<file path="src/rtl/arb_pkg.sv">
`default_nettype none
// +----------------------------------------------------------------------+
// | arb_pkg: shared defaults, state encoding and quantum helper for the  |
// | weighted round-robin arbiter.            Revision: 1.0               |
// +----------------------------------------------------------------------+
package arb_pkg;

  localparam int DEF_N  = 4;
  localparam int DEF_WW = 4;

  typedef enum logic [0:0] {
    IDLE  = 1'b0,
    GRANT = 1'b1
  } state_t;

  // A zero weight still earns one grant cycle so no requester can be starved.
  function automatic logic [31:0] eff_quantum(input logic [31:0] w);
    return (w == 32'd0) ? 32'd1 : w;
  endfunction

endpackage
`default_nettype wire

</file>
<file path="src/rtl/rr_pick.sv">
`default_nettype none
// +----------------------------------------------------------------------+
// | rr_pick: combinational rotating priority encoder, lowest index at or |
// | after start wins, wrapping past N-1.     Revision: 1.0               |
// +----------------------------------------------------------------------+
module rr_pick #(
  parameter int N   = 4,
  parameter int IDW = $clog2(N)
) (
  input  logic [N-1:0]   req,
  input  logic [IDW-1:0] start,
  output logic           found,
  output logic [IDW-1:0] idx,
  output logic [N-1:0]   onehot
);

  logic [2*N-1:0] w_masked;
  logic [IDW:0]   w_sel;

  // Upper copy of req catches winners that lie below start after wrapping.
  assign w_masked = {req, req} & ({(2*N){1'b1}} << start);

  always_comb begin
    found = 1'b0;
    w_sel = '0;
    for (int i = 2*N-1; i >= 0; i--) begin
      if (w_masked[i]) begin
        found = 1'b1;
        w_sel = (IDW+1)'(i);
      end
    end
    if (w_sel >= (IDW+1)'(N)) idx = IDW'(w_sel - (IDW+1)'(N));
    else                      idx = IDW'(w_sel);
    onehot = found ? (N'(1) << idx) : '0;
  end

endmodule
`default_nettype wire

</file>
<file path="src/rtl/wrr_arbiter.sv">
`default_nettype none
// +----------------------------------------------------------------------+
// | wrr_arbiter: N-way weighted round-robin arbiter with registered      |
// | one-hot grant and early release.         Revision: 1.0               |
// +----------------------------------------------------------------------+
module wrr_arbiter
  import arb_pkg::*;
#(
  parameter int N   = DEF_N,
  parameter int WW  = DEF_WW,
  parameter int IDW = $clog2(N)
) (
  input  logic            clk,
  input  logic            rst,
  input  logic [N-1:0]    req,
  input  logic [N*WW-1:0] weight,
  output logic [N-1:0]    grant,
  output logic            grant_valid,
  output logic [IDW-1:0]  grant_id
);

  state_t         r_state, w_state_nxt;
  logic [IDW-1:0] r_holder, w_holder_nxt;
  logic [WW:0]    r_count, w_count_nxt;
  logic [WW:0]    r_quantum, w_quantum_nxt;
  logic [IDW-1:0] r_ptr, w_ptr_nxt;
  logic [N-1:0]   r_grant, w_grant_nxt;

  logic           w_keep;
  logic [IDW-1:0] w_start;
  logic           w_found;
  logic [IDW-1:0] w_idx;
  logic [N-1:0]   w_onehot;
  logic [WW-1:0]  w_wsel;

  function automatic logic [IDW-1:0] inc_wrap(input logic [IDW-1:0] x);
    return (x == IDW'(N-1)) ? '0 : x + IDW'(1);
  endfunction

  assign w_keep  = (r_state == GRANT) && req[r_holder] && (r_count < r_quantum);
  assign w_start = (r_state == GRANT) ? inc_wrap(r_holder) : r_ptr;

  rr_pick #(.N(N), .IDW(IDW)) u_pick (
    .req    (req),
    .start  (w_start),
    .found  (w_found),
    .idx    (w_idx),
    .onehot (w_onehot)
  );

  always_comb begin
    w_wsel = '0;
    for (int i = 0; i < N; i++) begin
      if (w_idx == IDW'(i)) w_wsel = weight[i*WW +: WW];
    end
  end

  always_comb begin
    w_state_nxt   = r_state;
    w_holder_nxt  = r_holder;
    w_count_nxt   = r_count;
    w_quantum_nxt = r_quantum;
    w_ptr_nxt     = r_ptr;
    w_grant_nxt   = r_grant;
    if (w_keep) begin
      w_count_nxt = r_count + (WW+1)'(1);
    end else if (w_found) begin
      w_state_nxt   = GRANT;
      w_holder_nxt  = w_idx;
      w_grant_nxt   = w_onehot;
      w_count_nxt   = (WW+1)'(1);
      w_quantum_nxt = (WW+1)'(eff_quantum(32'(w_wsel)));
      w_ptr_nxt     = inc_wrap(w_idx);
    end else begin
      // ptr already points past the last holder, so it is left alone here.
      w_state_nxt = IDLE;
      w_grant_nxt = '0;
      w_count_nxt = '0;
    end
  end

  always_ff @(posedge clk or posedge rst) begin
    if (rst) begin
      r_state   <= IDLE;
      r_holder  <= '0;
      r_count   <= '0;
      r_quantum <= '0;
      r_ptr     <= '0;
      r_grant   <= '0;
    end else begin
      r_state   <= w_state_nxt;
      r_holder  <= w_holder_nxt;
      r_count   <= w_count_nxt;
      r_quantum <= w_quantum_nxt;
      r_ptr     <= w_ptr_nxt;
      r_grant   <= w_grant_nxt;
    end
  end

  assign grant       = r_grant;
  assign grant_valid = |r_grant;
  assign grant_id    = (r_state == GRANT) ? r_holder : '0;

endmodule
`default_nettype wire

</file>
<file path="config.mk">
export PLATFORM = asap7
export DESIGN_NAME = wrr_arbiter
export DESIGN_NICKNAME = d
export VERILOG_FILES = /design/src/rtl/arb_pkg.sv /design/src/rtl/rr_pick.sv /design/src/rtl/wrr_arbiter.sv
export SDC_FILE = /design/constraint.sdc
export NUM_CORES = 1
export LEC_CHECK = 0
export ABC_AREA = 1
export BUFFER_PORTS_ARGS = -buffer_cell BUFx2_ASAP7_75t_R
export CORE_UTILIZATION = 59
export CORNER = TC
export CTS_BUF_LIST = BUFx8_ASAP7_75t_R BUFx16f_ASAP7_75t_R
export DETAILED_ROUTE_END_ITERATION = 8
export PLACE_DENSITY = 0.85
export SLEW_MARGIN = 20
export SYNTH_ARGS = -nofsm -noshare
export SYNTH_HDL_FRONTEND = slang
export SYNTH_SLANG_ARGS = --single-unit
</file>
<file path="constraint.sdc">
# times in ps, capacitances in fF
create_clock -name clk -period 780 [get_ports clk]
set_input_delay 78 -clock clk [delete_from_list [all_inputs] [get_ports clk]]
set_output_delay 78 -clock clk [all_outputs]
set_load 1 [all_outputs]
</file>
# ---- Yosys cells after proc, flatten, opt, wreduce, memory -nomap -nowiden
# Cells that the tools add are included.
dict set report classes {
  n_lt_le_gt_ge 3
  shifts 2
  n_mux 32
  reduce_logical 6
  n_eq_ne 4
  n_bitwise 2
  addsub 4
}
# cell count
set op_table {}
lappend op_table {{3-bit two-way mux} 8}
lappend op_table {{4-bit two-way mux} 6}
lappend op_table {{1-bit two-way mux} 11}
lappend op_table {{2-bit two-way mux} 5}
lappend op_table {{8-bit AND} 1}
lappend op_table {{8-bit by 2-bit << shifter with 8-bit output (first input constant)} 1}
lappend op_table {{2-bit == test (second input constant)} 3}
lappend op_table {{5-bit by 1-bit adder with 5-bit output (second input constant)} 1}
lappend op_table {{5-bit < comparator} 1}
lappend op_table {{5-bit two-way mux} 1}
lappend op_table {{2-bit by 1-bit adder with 2-bit output (second input constant)} 2}
lappend op_table {{4-bit zero test} 1}
lappend op_table {{4-bit OR reduction} 1}
lappend op_table {{1-bit by 2-bit << shifter with 4-bit output (first input constant)} 1}
lappend op_table {{3-bit greater-or-equal comparator (second input constant)} 1}
lappend op_table {{2-bit by 3-bit < comparator with 1-bit output (second input constant)} 1}
lappend op_table {{1-bit binary-select mux with 2-bit select} 1}
lappend op_table {{2-bit by 1-bit == test with 1-bit output (second input constant)} 1}
lappend op_table {{1-bit logical AND} 2}
lappend op_table {{2-bit zero test} 1}
lappend op_table {{2-bit AND reduction} 1}
lappend op_table {{2-bit by 1-bit subtractor with 2-bit output (second input constant)} 1}
lappend op_table {{1-bit inverter} 1}
dict set report word_totals {
  ff_bits 19
  out_inout_bits 7
  elab_cells 59
}

# ---- Longest topological paths before layout
# Gate-level depths: netlist (run 1).
dict set report depth {
  ltp_word 22
  depth_mapped 13
  depth_no_buf 12
}

# ---- By module
# A second synthesis (run 1) with hierarchy kept.
dict set report unflattened {
  cells_unflattened 153
  area_unflattened_um2 19.348
}
# module seq_area_each_um2 instances area_per_inst_um2 cells_each
set modules_own_cells {}
lappend modules_own_cells {wrr_arbiter 6.444 1 16.577 128}
lappend modules_own_cells {rr_pick 0.000 1 2.770 25}

# ---- Worst setup path after synthesis (run 1)
# Ideal clock, no wire load.
dict set report synth_timing {
  kind {register to register}
  startpoint {reg r_holder[0]}
  endpoint {reg r_quantum[0]}
  period_less_slack_ps 325.0
  path_stages_with_launch 12
  arrival_ps 302.6
  path_slack_ps 455.0
  required_time_ps 757.5
  n_path_buf 1
  setup_time_ps 22.5
  cell_sequence {DFFASRHQNx1 BUFx6f XOR2x1 AOI21x1 OAI21x1 NAND2x2 AOI21x1 NAND3x1 NAND2x1 NOR2x2 NAND3x1 AOI21x1}
}
dict set report synth_via {
  elab_chain_cells 22
  word_cells_on_any_way 41
  cone_classes {add/sub: 2; order compare: 1; eq/ne: 4; shift: 1; mux: 26; bitwise: 2; reduce/logical: 5}
}
# item line
set synth_rtl {}
lappend synth_rtl {{start: declaration} wrr_arbiter.sv:23} ;# logic [IDW-1:0] r_holder, w_holder_nxt;
lappend synth_rtl {{start signal: assignment} wrr_arbiter.sv:92} ;# r_holder <= w_holder_nxt;
lappend synth_rtl {{2-bit by 1-bit adder with 2-bit output or 2-bit == test (tied branches)} wrr_arbiter.sv:37} ;# return (x == IDW'(N-1)) ? '0 : x + IDW'(1);
lappend synth_rtl {{2-bit two-way mux} wrr_arbiter.sv:37}
lappend synth_rtl {{2-bit two-way mux} wrr_arbiter.sv:41} ;# assign w_start = (r_state == GRANT) ? inc_wrap(r_holder) : r_ptr;
lappend synth_rtl {{8-bit by 2-bit << shifter with 8-bit output} rr_pick.sv:21} ;# assign w_masked = {req, req} & ({(2*N){1'b1}} << start);
lappend synth_rtl {{8-bit AND} rr_pick.sv:21}
lappend synth_rtl {{3-bit two-way mux (8 in series)} rr_pick.sv:27} ;# if (w_masked[i]) begin
lappend synth_rtl {{3-bit greater-or-equal comparator or 2-bit by 1-bit subtractor with 2-bit output (tied branches)} rr_pick.sv:32} ;# if (w_sel >= (IDW+1)'(N)) idx = IDW'(w_sel - (IDW+1)'(N));
lappend synth_rtl {{2-bit two-way mux} rr_pick.sv:32}
lappend synth_rtl {{2-bit zero test} wrr_arbiter.sv:54} ;# if (w_idx == IDW'(i)) w_wsel = weight[i*WW +: WW];
lappend synth_rtl {{4-bit two-way mux (4 in series)} wrr_arbiter.sv:54}
lappend synth_rtl {{4-bit zero test} arb_pkg.sv:18} ;# return (w == 32'd0) ? 32'd1 : w;
lappend synth_rtl {{4-bit two-way mux} arb_pkg.sv:18}
lappend synth_rtl {{end signal: assignment} wrr_arbiter.sv:94} ;# r_quantum <= w_quantum_nxt;
lappend synth_rtl {{end: declaration} wrr_arbiter.sv:25} ;# logic [WW:0] r_quantum, w_quantum_nxt;
# Parallel ways exist; a longest one is shown, timed or not. The select of a mux whose other input is x is not followed.
# A chain may end at the register's enable or synchronous reset.

# ---- Worst setup path after layout (run 1)
dict set report layout_timing {
  startpoint {reg r_state}
  endpoint {reg r_quantum[3]}
}
dict set report layout_via {
  elab_chain_cells 20
  word_cells_on_any_way 36
  cone_classes {add/sub: 1; order compare: 1; eq/ne: 3; shift: 1; mux: 23; bitwise: 2; reduce/logical: 5}
}
# item line
set layout_rtl {}
lappend layout_rtl {{start: declaration} wrr_arbiter.sv:22} ;# state_t r_state, w_state_nxt;
lappend layout_rtl {{start signal: assignment} wrr_arbiter.sv:91} ;# r_state <= w_state_nxt;
lappend layout_rtl {{2-bit two-way mux} wrr_arbiter.sv:41}
lappend layout_rtl {{8-bit by 2-bit << shifter with 8-bit output} rr_pick.sv:21}
lappend layout_rtl {{8-bit AND} rr_pick.sv:21}
lappend layout_rtl {{3-bit two-way mux (8 in series)} rr_pick.sv:27}
lappend layout_rtl {{3-bit greater-or-equal comparator or 2-bit by 1-bit subtractor with 2-bit output (tied branches)} rr_pick.sv:32}
lappend layout_rtl {{2-bit two-way mux} rr_pick.sv:32}
lappend layout_rtl {{2-bit zero test} wrr_arbiter.sv:54}
lappend layout_rtl {{4-bit two-way mux (4 in series)} wrr_arbiter.sv:54}
lappend layout_rtl {{4-bit zero test} arb_pkg.sv:18}
lappend layout_rtl {{4-bit two-way mux} arb_pkg.sv:18}
# Parallel ways exist; a longest one is shown, timed or not.

==> results.ini, run 1 <==
[detailed_routing]
m4WireLength_microns = 23
detail_route.wl_per_cell_microns = 1.44
drt-m2-wl_microns = 116
ant_nets = 0
first_iter_violations = 11
num_vias = 1356
drc = 0
m3_length_microns = 170
dr.pass1.iters = 2
routed_wl_microns = 330
viasPerCell = 5.92

[synth]
post-synth-top-count-cell = INVx1
yosysTopAreaCellShare_pct = 34.6
syn_area_sq_um = 18.6
synth_seq_cells = 17
synth_top_area_cell = DFFASRHQNx1
syn-instance-count = 144
seq_area_frac_synth_pct = 34.6
avgSynthCellArea_sq_um = 0.129
synthFlopType = DFFASRHQNx1
yosys-top-cells-area = DFFASRHQNx1 (35%), NOR2x1 (6.6%), INVx1 (6.3%), OAI21x1 (6.3%), NAND3x1 (6.0%)
yosysUniqueCellTypes = 30
yosysWarningCount = 1
synth_common_cells = INVx1 (27), DFFASRHQNx1 (17), NOR2x1 (14)
ys_async_sr_fraction_pct = 100

[sta]
finalSetupViolCount = 0
setup-tns-final_ps = 0
worstMarginPinSlew_ps = 142
fmax_ghz = 2.69
fin_worst_skew_ps = 1.84
min_period_ps = 372
rsz0062_at_grt = false
slew_headroom_pct = 55.5
final.period_utilization_pct = 47.6
hold_viol_final = 0
slew_viol_final = 0

[critical_path]
start_kind = register
worstSetupPathType = reg -> reg
cp_max_fo = 9
crit_required_ps = 819
crit_path_max_incr_delay_ps = 93
arrival_ps = 411
r2r-start = r_state
slowest_stage = DFFASRHQNx1
reg2reg_depth = 11
worstPathCellList = INVx3 -> NOR2x2 -> AOI21x1 -> OAI21x1 -> NAND2x2 -> AOI21x1 -> NAND3x1 -> NAND2x1 -> NOR2x2 -> NOR2x1 -> AO21x2
reg2reg_slack_ps = 408
end_kind = register
worstReg2RegEnd = r_quantum[3]

[global_routing]
grt_pass1_wl_microns = 562
grt_max_degree = 18
grtUsageTotal_pct = 7.28
grt.overflow.total = 0
grt_pass1_vias = 1347

[pwr]
peakVddDrop_mv = 5.49
power.leakage_nw = 14.1
power_density_nw_per_um2 = 9270

[clock_tree]
hold_buffers = 0
clk_pin_slew_worst_paths_ps = 14
clock-root-buffer = BUFx8
clk_latency_ps = 44
numCtsBuffers = 3
cts_sinks = 17
tritoncts = built
htree_levels = 1
post_cts.repair.setup_buffers = 0
ctsResizeCount = 0
clock_path_buffers = 2

[placement]
dp_cells = 225
io_buffers = 28
dp_hpwl_microns = 281
routabilityCongestion = 0.531

[layout]
syn2layout_area_growth_pct = 21.7
fillerInstances = 167
antenna_cells = 0
nets = 212
layout-drive-gt1-share_pct = 28.0
fin_cells = 229

[min_path]
hold_path_class = reg -> reg
hold_path.startpoint = r_ptr[0]
hold_end = r_ptr[0]
hold_depth = 1

[floorplanning]
design.core.area_sq_um = 30.0
initial_core_util_pct = 61.9
io_pins = 29
fp.dieH_microns = 7.62
fp.dieW_microns = 7.62
fp-row-count = 20
dieArea_sq_um = 58.0

[run_status]
status = finished, final reports clean

[flow_run]
maxCapViolCount = 0

==> worst max path at each step <==
stage,startpoint,to,cells past startpoint
CTS,r_state,r_quantum[3],11
finish,r_state,r_quantum[3],11
global route,r_state,r_quantum[0],11
detailed placement,r_state,r_quantum[0],11
global placement,r_state,r_quantum[3],11
floorplan,r_holder[0],r_quantum[0],11
==> through the flow <==
step | power, mW | utilization, % | worst slack [ps] | cell area, sq um | hold WS (ps)
6_report | 0.210 | 75.4 | 408 | 22.6 | 62.5
5_1_grt | 0.218 | 75.4 | 397 | 22.6 | 65.0
4_1_cts | 0.210 | 75.4 | 411 | 22.6 | 62.4
3_5_place_dp | 0.189 | 73.5 | 411 | 22.1 | 62.6
3_3_place_gp | 0.186 | 73.5 | 420 | 22.1 | 61.1
2_1_floorplan | 0.173 | - | 455 | 19.3 | 58.9
==> area by class of cell <==
cell class	count	area (sq um)	area share, %
Clock buffer	3	0.525	2.32
Inverter	30	1.37	6.05
Timing Repair Buffer	28	2.04	9.01
Tie cell	17	0.744	3.28
Tap cell	40	1.17	5.15
Multi-Input combinational cell	93	10.3	45.5
Clock inverter	1	0.0437	0.193
Sequential cell	17	6.44	28.5
==> placed cells by master, fill, tap and decap left out, drive strengths merged <==
master and instances:
XNOR2 1, NOR3 1, NAND2 13, DFFASRHQN 17
AOI21 8, AND3 6, NOR2 18, NAND3 7
INV 31, AO221 1, XOR2 1, MAJ 1
AO22 1, BUF 31, AND2 4, OR4 2
OAI21 10, OA21 1, AOI211 1, AO32 1
AO21 15, TIEHI 17, AOI221 1
==> cell families after synthesis <==
group,Yosys count,share of synthesized area [%]
AOI/OAI and AO/OA,39,23.3
xor gates and xnor gates,2,1.80
adders and majority gates,1,0.705
buffers and inverters,33,9.72
DFF,17,34.6
other,1,0.235
and+or+nand+nor,51,29.6
==> sequential cells by signal, summed over array words and instances (netlist names) <==
register   cells
r_ptr          2
r_quantum      4
r_holder       2
r_count        4
r_state        1
grant          4
==> metal layers <==
layer	vias to the layer above	share of wire, %	track usage, %
M2	723	35	15.4
M3	77	52	15.3
M1	534	-	-
M6	0	0	0
M7	-	0	0
M5	0	5.8	2.45
M4	22	7.0	2.33
==> worst max-delay path: cells and delay by family, from the launching register on <==
family	cells	cell delay, ps
and+or+nand+nor	6	123
AOI/OAI and AO/OA	4	123
DFF	1	93
buffers and inverters	1	24
==> power by group <==
group	internal [mW]	leakage (nW)	total [mW]	switching, mW
logic	0.0555	10.4	0.136	0.0802
clock network	0.0133	0.742	0.0216	0.00828
registers	0.0412	2.90	0.0525	0.0113
total	0.110	14.1	0.210	0.0998
Note: power is estimated with default switching activity, not from simulation.
==> inputs of run 2 (changes only) <==
--- a/config.mk
+++ b/config.mk
@@ -5,13 +5,13 @@
 export SDC_FILE = /design/constraint.sdc
 export NUM_CORES = 1
 export LEC_CHECK = 0
-export ABC_AREA = 1
+export ABC_AREA = 0
 export BUFFER_PORTS_ARGS = -buffer_cell BUFx2_ASAP7_75t_R
-export CORE_UTILIZATION = 59
+export CORE_UTILIZATION = 55
 export CORNER = TC
 export CTS_BUF_LIST = BUFx8_ASAP7_75t_R BUFx16f_ASAP7_75t_R
 export DETAILED_ROUTE_END_ITERATION = 8
-export PLACE_DENSITY = 0.85
+export PLACE_DENSITY = 0.81
 export SLEW_MARGIN = 20
 export SYNTH_ARGS = -nofsm -noshare
 export SYNTH_HDL_FRONTEND = slang
==> constraint.sdc (replaced) <==
# times in ps, capacitances in fF
create_clock -name clk -period 380 [get_ports clk]
set_input_delay 38 -clock clk [delete_from_list [all_inputs] [get_ports clk]]
set_output_delay 38 -clock clk [all_outputs]
set_load 1 [all_outputs]
==> results.ini, run 2 <==
[pwr]
peakVddDrop_mv = 9.65  ; was 5.49 mV
netSwitchingFraction_pct = 41.4  ; was 47.5%
power.switching_uw = 156  ; was 99.8 uW
p_int_uw = 220  ; was 110 uW
power_density_nw_per_um2 = 17400  ; was 9270 nW/um^2
power.leakage_nw = 13.9  ; was 14.1 nW
clockPowerShare_pct = 11.9  ; was 10.3%
comb_power_share_pct = 58.4  ; was 64.7%
power_frac_seq_pct = 29.6  ; was 25.0%

[sta]
hold_viol_final = 0  ; unchanged
worstMarginPinSlew_ps = 143  ; was 142 ps
finalWorstSetupSlack_ps = 38.1  ; was 408 ps
min_period_ps = 342  ; was 372 ps
setup-tns-final_ps = 0  ; unchanged
slew_viol_final = 0  ; unchanged
finalSetupViolCount = 0  ; unchanged
hold_slack_ps = 26.5  ; was 62.5 ps
fmax_ghz = 2.93  ; was 2.69 GHz
rsz0062_at_grt = false  ; unchanged
fin_worst_skew_ps = 1.80  ; was 1.84 ps
final.period_utilization_pct = 90.0  ; was 47.6%
slew_headroom_pct = 55.4  ; was 55.5%

[detailed_routing]
drc = 0  ; unchanged
viasPerCell = 6.18  ; was 5.92
first_iter_violations = 24  ; was 11
detail_route.wl_per_cell_microns = 1.57  ; was 1.44 microns
num_vias = 1365  ; was 1356
ant_nets = 0  ; unchanged
routed_wl_microns = 347  ; was 330 microns
dr.pass1.iters = 2  ; unchanged

[critical_path]
worstReg2RegEnd = r_quantum[0]  ; was r_quantum[3]
worstSetupPathType = reg -> reg  ; unchanged
end_kind = register  ; unchanged
path_buf_inv = 1  ; unchanged
arrival_ps = 381  ; was 411 ps
cp.depth = 7  ; was 11
slowest_stage = DFFASRHQNx1  ; unchanged
cp_top_family = compound AO/OA/AOI/OAI gates  ; was simple AND/OR/NAND/NOR gates
crit_required_ps = 419  ; was 819 ps
reg2reg_depth = 7  ; was 11
cp_max_fo = 6  ; was 9
crit_end = r_quantum[0]  ; was r_quantum[3]
crit_start = r_state  ; unchanged
worstPathCellList = INVx2 -> OA211x2 -> OR5x1 -> AO21x1 -> OA222x2 -> OA211x2 -> OA31x2  ; was INVx3 -> NOR2x2 -> AOI21x1 -> OAI21x1 -> NAND2x2 -> AOI21x1 -> NAND3x1 -> NAND2x1 -> NOR2x2 -> NOR2x1 -> AO21x2
start_kind = register  ; unchanged
cp_common_cell = OA211x2
crit_path_max_incr_delay_ps = 79  ; was 93 ps
reg2reg_slack_ps = 38  ; was 408 ps
r2r-start = r_state  ; unchanged

[synth]
seq_area_frac_synth_pct = 36.9  ; was 34.6%
yosysTopAreaCellShare_pct = 36.9  ; was 34.6%
ys_async_sr_fraction_pct = 100  ; unchanged
yosys-top-cells-area = DFFASRHQNx1 (37%), INVx1 (6.5%), OA21x2 (5.3%), AO21x1 (5.0%), OA211x2 (4.7%)  ; was DFFASRHQNx1 (35%), NOR2x1 (6.6%), INVx1 (6.3%), OAI21x1 (6.3%), NAND3x1 (6.0%)
synth_top_area_cell = DFFASRHQNx1  ; unchanged
yosysUniqueCellTypes = 29  ; was 30
synth_seq_cells = 17  ; unchanged
avgSynthCellArea_sq_um = 0.127  ; was 0.129 sq um
syn_area_sq_um = 17.5  ; was 18.6 sq um
syn-instance-count = 137  ; was 144
post-synth-top-count-cell = INVx1  ; unchanged
synthFlopType = DFFASRHQNx1  ; unchanged
synth_common_cells = INVx1 (26), DFFASRHQNx1 (17), AO21x1 (10)  ; was INVx1 (27), DFFASRHQNx1 (17), NOR2x1 (14)
yosysWarningCount = 1  ; unchanged

[floorplanning]
io_pins = 29  ; unchanged
design.core.area_sq_um = 30.0  ; unchanged
fp.dieH_microns = 7.63  ; was 7.62 microns
fp.dieW_microns = 7.63  ; was 7.62 microns
fp-row-count = 20  ; unchanged
dieArea_sq_um = 58.3  ; was 58.0 sq um
initial_core_util_pct = 58.1  ; was 61.9%

[placement]
dp_cells = 217  ; was 225
placed_cell_area_sq_um = 21.0  ; was 22.1 sq um
routabilityCongestion = 0.529  ; was 0.531
post-place-ws_ps = 43.2  ; was 411 ps
dp_hpwl_microns = 284  ; was 281 microns
io_buffers = 28  ; unchanged

[layout]
fillerInstances = 157  ; was 167
syn2layout_area_growth_pct = 23.5  ; was 21.7%
layout_common_cells = BUFx2 (28), INVx1 (27), DFFASRHQNx1 (17), TIEHIx1 (17), AO21x1 (10)  ; was INVx1 (28), BUFx2 (28), DFFASRHQNx1 (17), TIEHIx1 (17), NOR2x1 (14)
layout_commonest_cell = BUFx2
nets = 204  ; was 212
final_area_sq_um = 21.5  ; was 22.6 sq um
layout-drive-gt1-share_pct = 34.3  ; was 28.0%
fin_cells = 221  ; was 229
antenna_cells = 0  ; unchanged

[global_routing]
grt.overflow.total = 0  ; unchanged
grt_pass1_vias = 1303  ; was 1347
grt_max_degree = 18  ; unchanged
grt_pass1_wl_microns = 579  ; was 562 microns
grtUsageTotal_pct = 7.58  ; was 7.28%

[clock_tree]
clk_latency_ps = 44  ; about the same
clock-root-buffer = BUFx8  ; unchanged
clk_pin_slew_worst_paths_ps = 14  ; about the same
hold_buffers = 0  ; unchanged
post_cts.repair.setup_buffers = 0  ; unchanged
htree_levels = 1  ; unchanged
numCtsBuffers = 3  ; unchanged
cts_sinks = 17  ; unchanged
tritoncts = built  ; unchanged
clock_path_buffers = 2  ; unchanged
ctsResizeCount = 0  ; unchanged

[flow_run]
maxCapViolCount = 0  ; unchanged

[min_path]
hold_path_class = in -> async  ; was reg -> reg

[run_status]
status = finished, final reports clean  ; unchanged

==> run 2: cell count changes after synthesis, sizes merged, moves of 4 or more <==
cell,previous run,this run
OA21,1,9
OA211,0,7
OR3,0,6
AO21,15,10
NAND2,13,7
NAND3,7,1
AOI21,8,4
AND3,6,2
NOR2,18,8
==> run 2: stage by stage <==
step	utilization, %	power [mW]
5_1_grt	71.7	0.389
2_1_floorplan	-	0.298
3_5_place_dp	69.9	0.330
6_report	71.7	0.376
3_3_place_gp	69.9	0.326
4_1_cts	71.7	0.375
==> run 2: metal layers <==
layer	vias up	track usage [%]	wire, microns
M1	540	-	-
M2	717	17.3	131
M3	100	14.6	160
M4	8	3.39	49
M5	0	2.02	7
M6	0	0	0
M7	-	0	0
==> run 2: layout make-up <==
cell class | count | area (sq um) | share of cell area [%]
Multi-Input combinational cell | 86 | 9.23 | 42.8
Sequential cell | 17 | 6.44 | 29.9
Timing Repair Buffer | 29 | 2.13 | 9.88
Inverter | 28 | 1.27 | 5.89
Tap cell | 40 | 1.17 | 5.41
Tie cell | 17 | 0.744 | 3.45
Clock buffer | 3 | 0.525 | 2.44
Clock inverter | 1 | 0.0437 | 0.203
==> run 2: cells by family (layout without fill, tap and decap cells) <==
logic type,Yosys count,after routing,share of synthesized area (%)
buffers and inverters,33,61,9.94
AOI/OAI and AO/OA,45,45,29.9
DFF,17,17,36.9
xor gates and xnor gates,2,2,1.84
other,1,17,0.251
and+or+nand+nor,39,39,21.1
==> run 2: power groups by stage <==
stage | Sequential (mW) | Combinational (mW) | Clock, mW
final | 0.111 | 0.220 | 0.0448
after global routing | 0.113 | 0.230 | 0.0459
after CTS | 0.111 | 0.220 | 0.0445
after detailed placement | 0.112 | 0.218 | 0
after global placement | 0.112 | 0.215 | 0
after floorplan | 0.105 | 0.193 | 0
==> run 2: worst min path at each step <==
stage | startpoint | cells past startpoint | slack, ps | end
2_1_floorplan | rst | 1 | 51 | grant[0]
3_5_place_dp | r_quantum[2] | 1 | 57 | r_quantum[2]
5_1_grt | rst | 2 | 30 | r_ptr[0]
3_3_place_gp | r_quantum[2] | 1 | 56 | r_quantum[2]
6_report | rst | 2 | 26 | r_holder[1]
4_1_cts | rst | 2 | 28 | r_holder[1]
==> inputs of run 3 (changes only) <==
--- a/config.mk
+++ b/config.mk
@@ -7,11 +7,11 @@
 export LEC_CHECK = 0
 export ABC_AREA = 0
 export BUFFER_PORTS_ARGS = -buffer_cell BUFx2_ASAP7_75t_R
-export CORE_UTILIZATION = 55
+export CORE_UTILIZATION = 50
 export CORNER = TC
 export CTS_BUF_LIST = BUFx8_ASAP7_75t_R BUFx16f_ASAP7_75t_R
 export DETAILED_ROUTE_END_ITERATION = 8
-export PLACE_DENSITY = 0.81
+export PLACE_DENSITY = 0.75
 export SLEW_MARGIN = 20
 export SYNTH_ARGS = -nofsm -noshare
 export SYNTH_HDL_FRONTEND = slang
==> results.ini, run 3 (synthesis gave the netlist of run 2 again) <==
[run_status]
status = finished, final reports clean  ; unchanged

[sta]
rsz0062_at_grt = false  ; unchanged
slew_headroom_pct = 54.8  ; was 55.4%
min_period_ps = 345  ; was 342 ps
hold_slack_ps = 25.3  ; was 26.5 ps
final.period_utilization_pct = 90.9  ; was 90.0%
finalWorstSetupSlack_ps = 34.5  ; was 38.1 ps
fmax_ghz = 2.89  ; was 2.93 GHz
fin_worst_skew_ps = 1.66  ; was 1.80 ps
setup-tns-final_ps = 0  ; unchanged
worstMarginPinSlew_ps = 145  ; was 143 ps
finalSetupViolCount = 0  ; unchanged
hold_viol_final = 0  ; unchanged
slew_viol_final = 0  ; unchanged

[detailed_routing]
detail_route.wl_per_cell_microns = 1.57  ; about the same
num_vias = 1369  ; was 1365
ant_nets = 0  ; unchanged
routed_wl_microns = 350  ; was 347 microns
dr.pass1.iters = 2  ; unchanged
drc = 0  ; unchanged
viasPerCell = 6.14  ; was 6.18
first_iter_violations = 45  ; was 24

[clock_tree]
clock_path_buffers = 2  ; unchanged
post_cts.repair.setup_buffers = 0  ; unchanged
tritoncts = built  ; unchanged
clk_latency_ps = 44  ; about the same
hold_buffers = 0  ; unchanged
clk_pin_slew_worst_paths_ps = 14  ; about the same
cts_sinks = 17  ; unchanged
clock-root-buffer = BUFx8  ; unchanged
numCtsBuffers = 3  ; unchanged
htree_levels = 1  ; unchanged
ctsResizeCount = 0  ; unchanged

[global_routing]
grt_pass1_wl_microns = 581  ; was 579 microns
grt.overflow.total = 0  ; unchanged
grtUsageTotal_pct = 7.51  ; was 7.58%
grt_max_degree = 18  ; unchanged
grt_pass1_vias = 1278  ; was 1303

[critical_path]
cp_max_fo = 6  ; unchanged
arrival_ps = 385  ; was 381 ps
worstReg2RegEnd = r_quantum[0]  ; unchanged
reg2reg_slack_ps = 35  ; was 38 ps
r2r-start = r_state  ; unchanged
reg2reg_depth = 7  ; unchanged
start_kind = register  ; unchanged
end_kind = register  ; unchanged
crit_required_ps = 419  ; about the same
worstSetupPathType = reg -> reg  ; unchanged

[pwr]
power.switching_uw = 157  ; was 156 uW
p_int_uw = 220  ; about the same
power_density_nw_per_um2 = 17400  ; about the same
power_frac_seq_pct = 29.5  ; was 29.6%
clockPowerShare_pct = 12.2  ; was 11.9%
power.leakage_nw = 14.0  ; was 13.9 nW
comb_power_share_pct = 58.3  ; was 58.4%
netSwitchingFraction_pct = 41.5  ; was 41.4%
peakVddDrop_mv = 8.94  ; was 9.65 mV

[layout]
syn2layout_area_growth_pct = 23.9  ; was 23.5%
nets = 204  ; unchanged
antenna_cells = 0  ; unchanged
layout_common_cells = BUFx2 (28), INVx1 (26), DFFASRHQNx1 (17), TIEHIx1 (17), AO21x1 (10)  ; was BUFx2 (28), INVx1 (27), DFFASRHQNx1 (17), TIEHIx1 (17), AO21x1 (10)
layout_commonest_cell = BUFx2  ; unchanged
layout-drive-gt1-share_pct = 34.8  ; was 34.3%

[floorplanning]
design.core.area_sq_um = 33.1  ; was 30.0 sq um
io_pins = 29  ; unchanged
initial_core_util_pct = 52.8  ; was 58.1%
fp-row-count = 21  ; was 20
fp.dieH_microns = 7.91  ; was 7.63 microns
fp.dieW_microns = 7.91  ; was 7.63 microns
dieArea_sq_um = 62.5  ; was 58.3 sq um

[placement]
dp_hpwl_microns = 286  ; was 284 microns
post-place-ws_ps = 33.1  ; was 43.2 ps
routabilityCongestion = 0.506  ; was 0.529
io_buffers = 28  ; unchanged

[min_path]
hold_path_class = in -> async  ; unchanged

[flow_run]
maxCapViolCount = 0  ; unchanged

-- run 3: cell count changes in the layout (fill, tap and decap cells not counted) --
cell	before	now
INVx1	27	26
INVx2	1	2
-- run 3: per-stage QoR --
stage          instances  cell area (sq um)  total power, mW  util [%]
3_3_place_gp         219               21.0            0.328      63.6
4_1_cts              223               21.6            0.377      65.4
6_report             223               21.6            0.377      65.4
2_1_floorplan        153               18.2            0.298         -
5_1_grt              223               21.6            0.390      65.4
3_5_place_dp         219               21.0            0.331      63.6
-- run 3: how the worst max path moves through the flow --
stage / startpoint / endpoint / slack (ps) / cells past startpoint
after floorplan: r_state / r_quantum[0] / 49 / 7
after global placement: r_state / r_quantum[0] / 39 / 7
after detailed placement: r_holder[1] / r_ptr[0] / 33 / 7
after CTS: r_state / r_quantum[0] / 36 / 7
after global routing: r_holder[1] / r_ptr[0] / 27 / 7
final: r_state / r_quantum[0] / 35 / 7
-- run 3: final cells by class --
type / instances / area [sq um]
fill: 189 / 11.4
multi-input combinational: 86 / 9.23
sequential: 17 / 6.44
timing repair buffer: 29 / 2.13
inverter: 28 / 1.27
tap: 42 / 1.22
tie: 17 / 0.744
clock buffer: 3 / 0.525
clock inverter: 1 / 0.0583
-- run 3: power groups by stage --
stage	clock, mW	combinational, mW	sequential [mW]
CTS	0.0459	0.220	0.111
global placement	0	0.216	0.111
finish	0.0461	0.220	0.111
detailed placement	0	0.218	0.112
global route	0.0476	0.229	0.113
floorplan	0	0.193	0.105
-- run 3: critical path, stage by stage (launching register included) --
cell and delay, ps:
DFFASRHQNx1 80, INVx2 22, OA211x2 51, OR5x1 55
AO21x1 31, OA222x2 37, OA211x2 39, OA31x2 24
-- run 3: metal layers --
layer,wire length [microns],GRT usage (%)
M5,11,2.29
M2,129,17.0
M7,0,0
M3,165,14.6
M4,44,2.96
M6,0,0
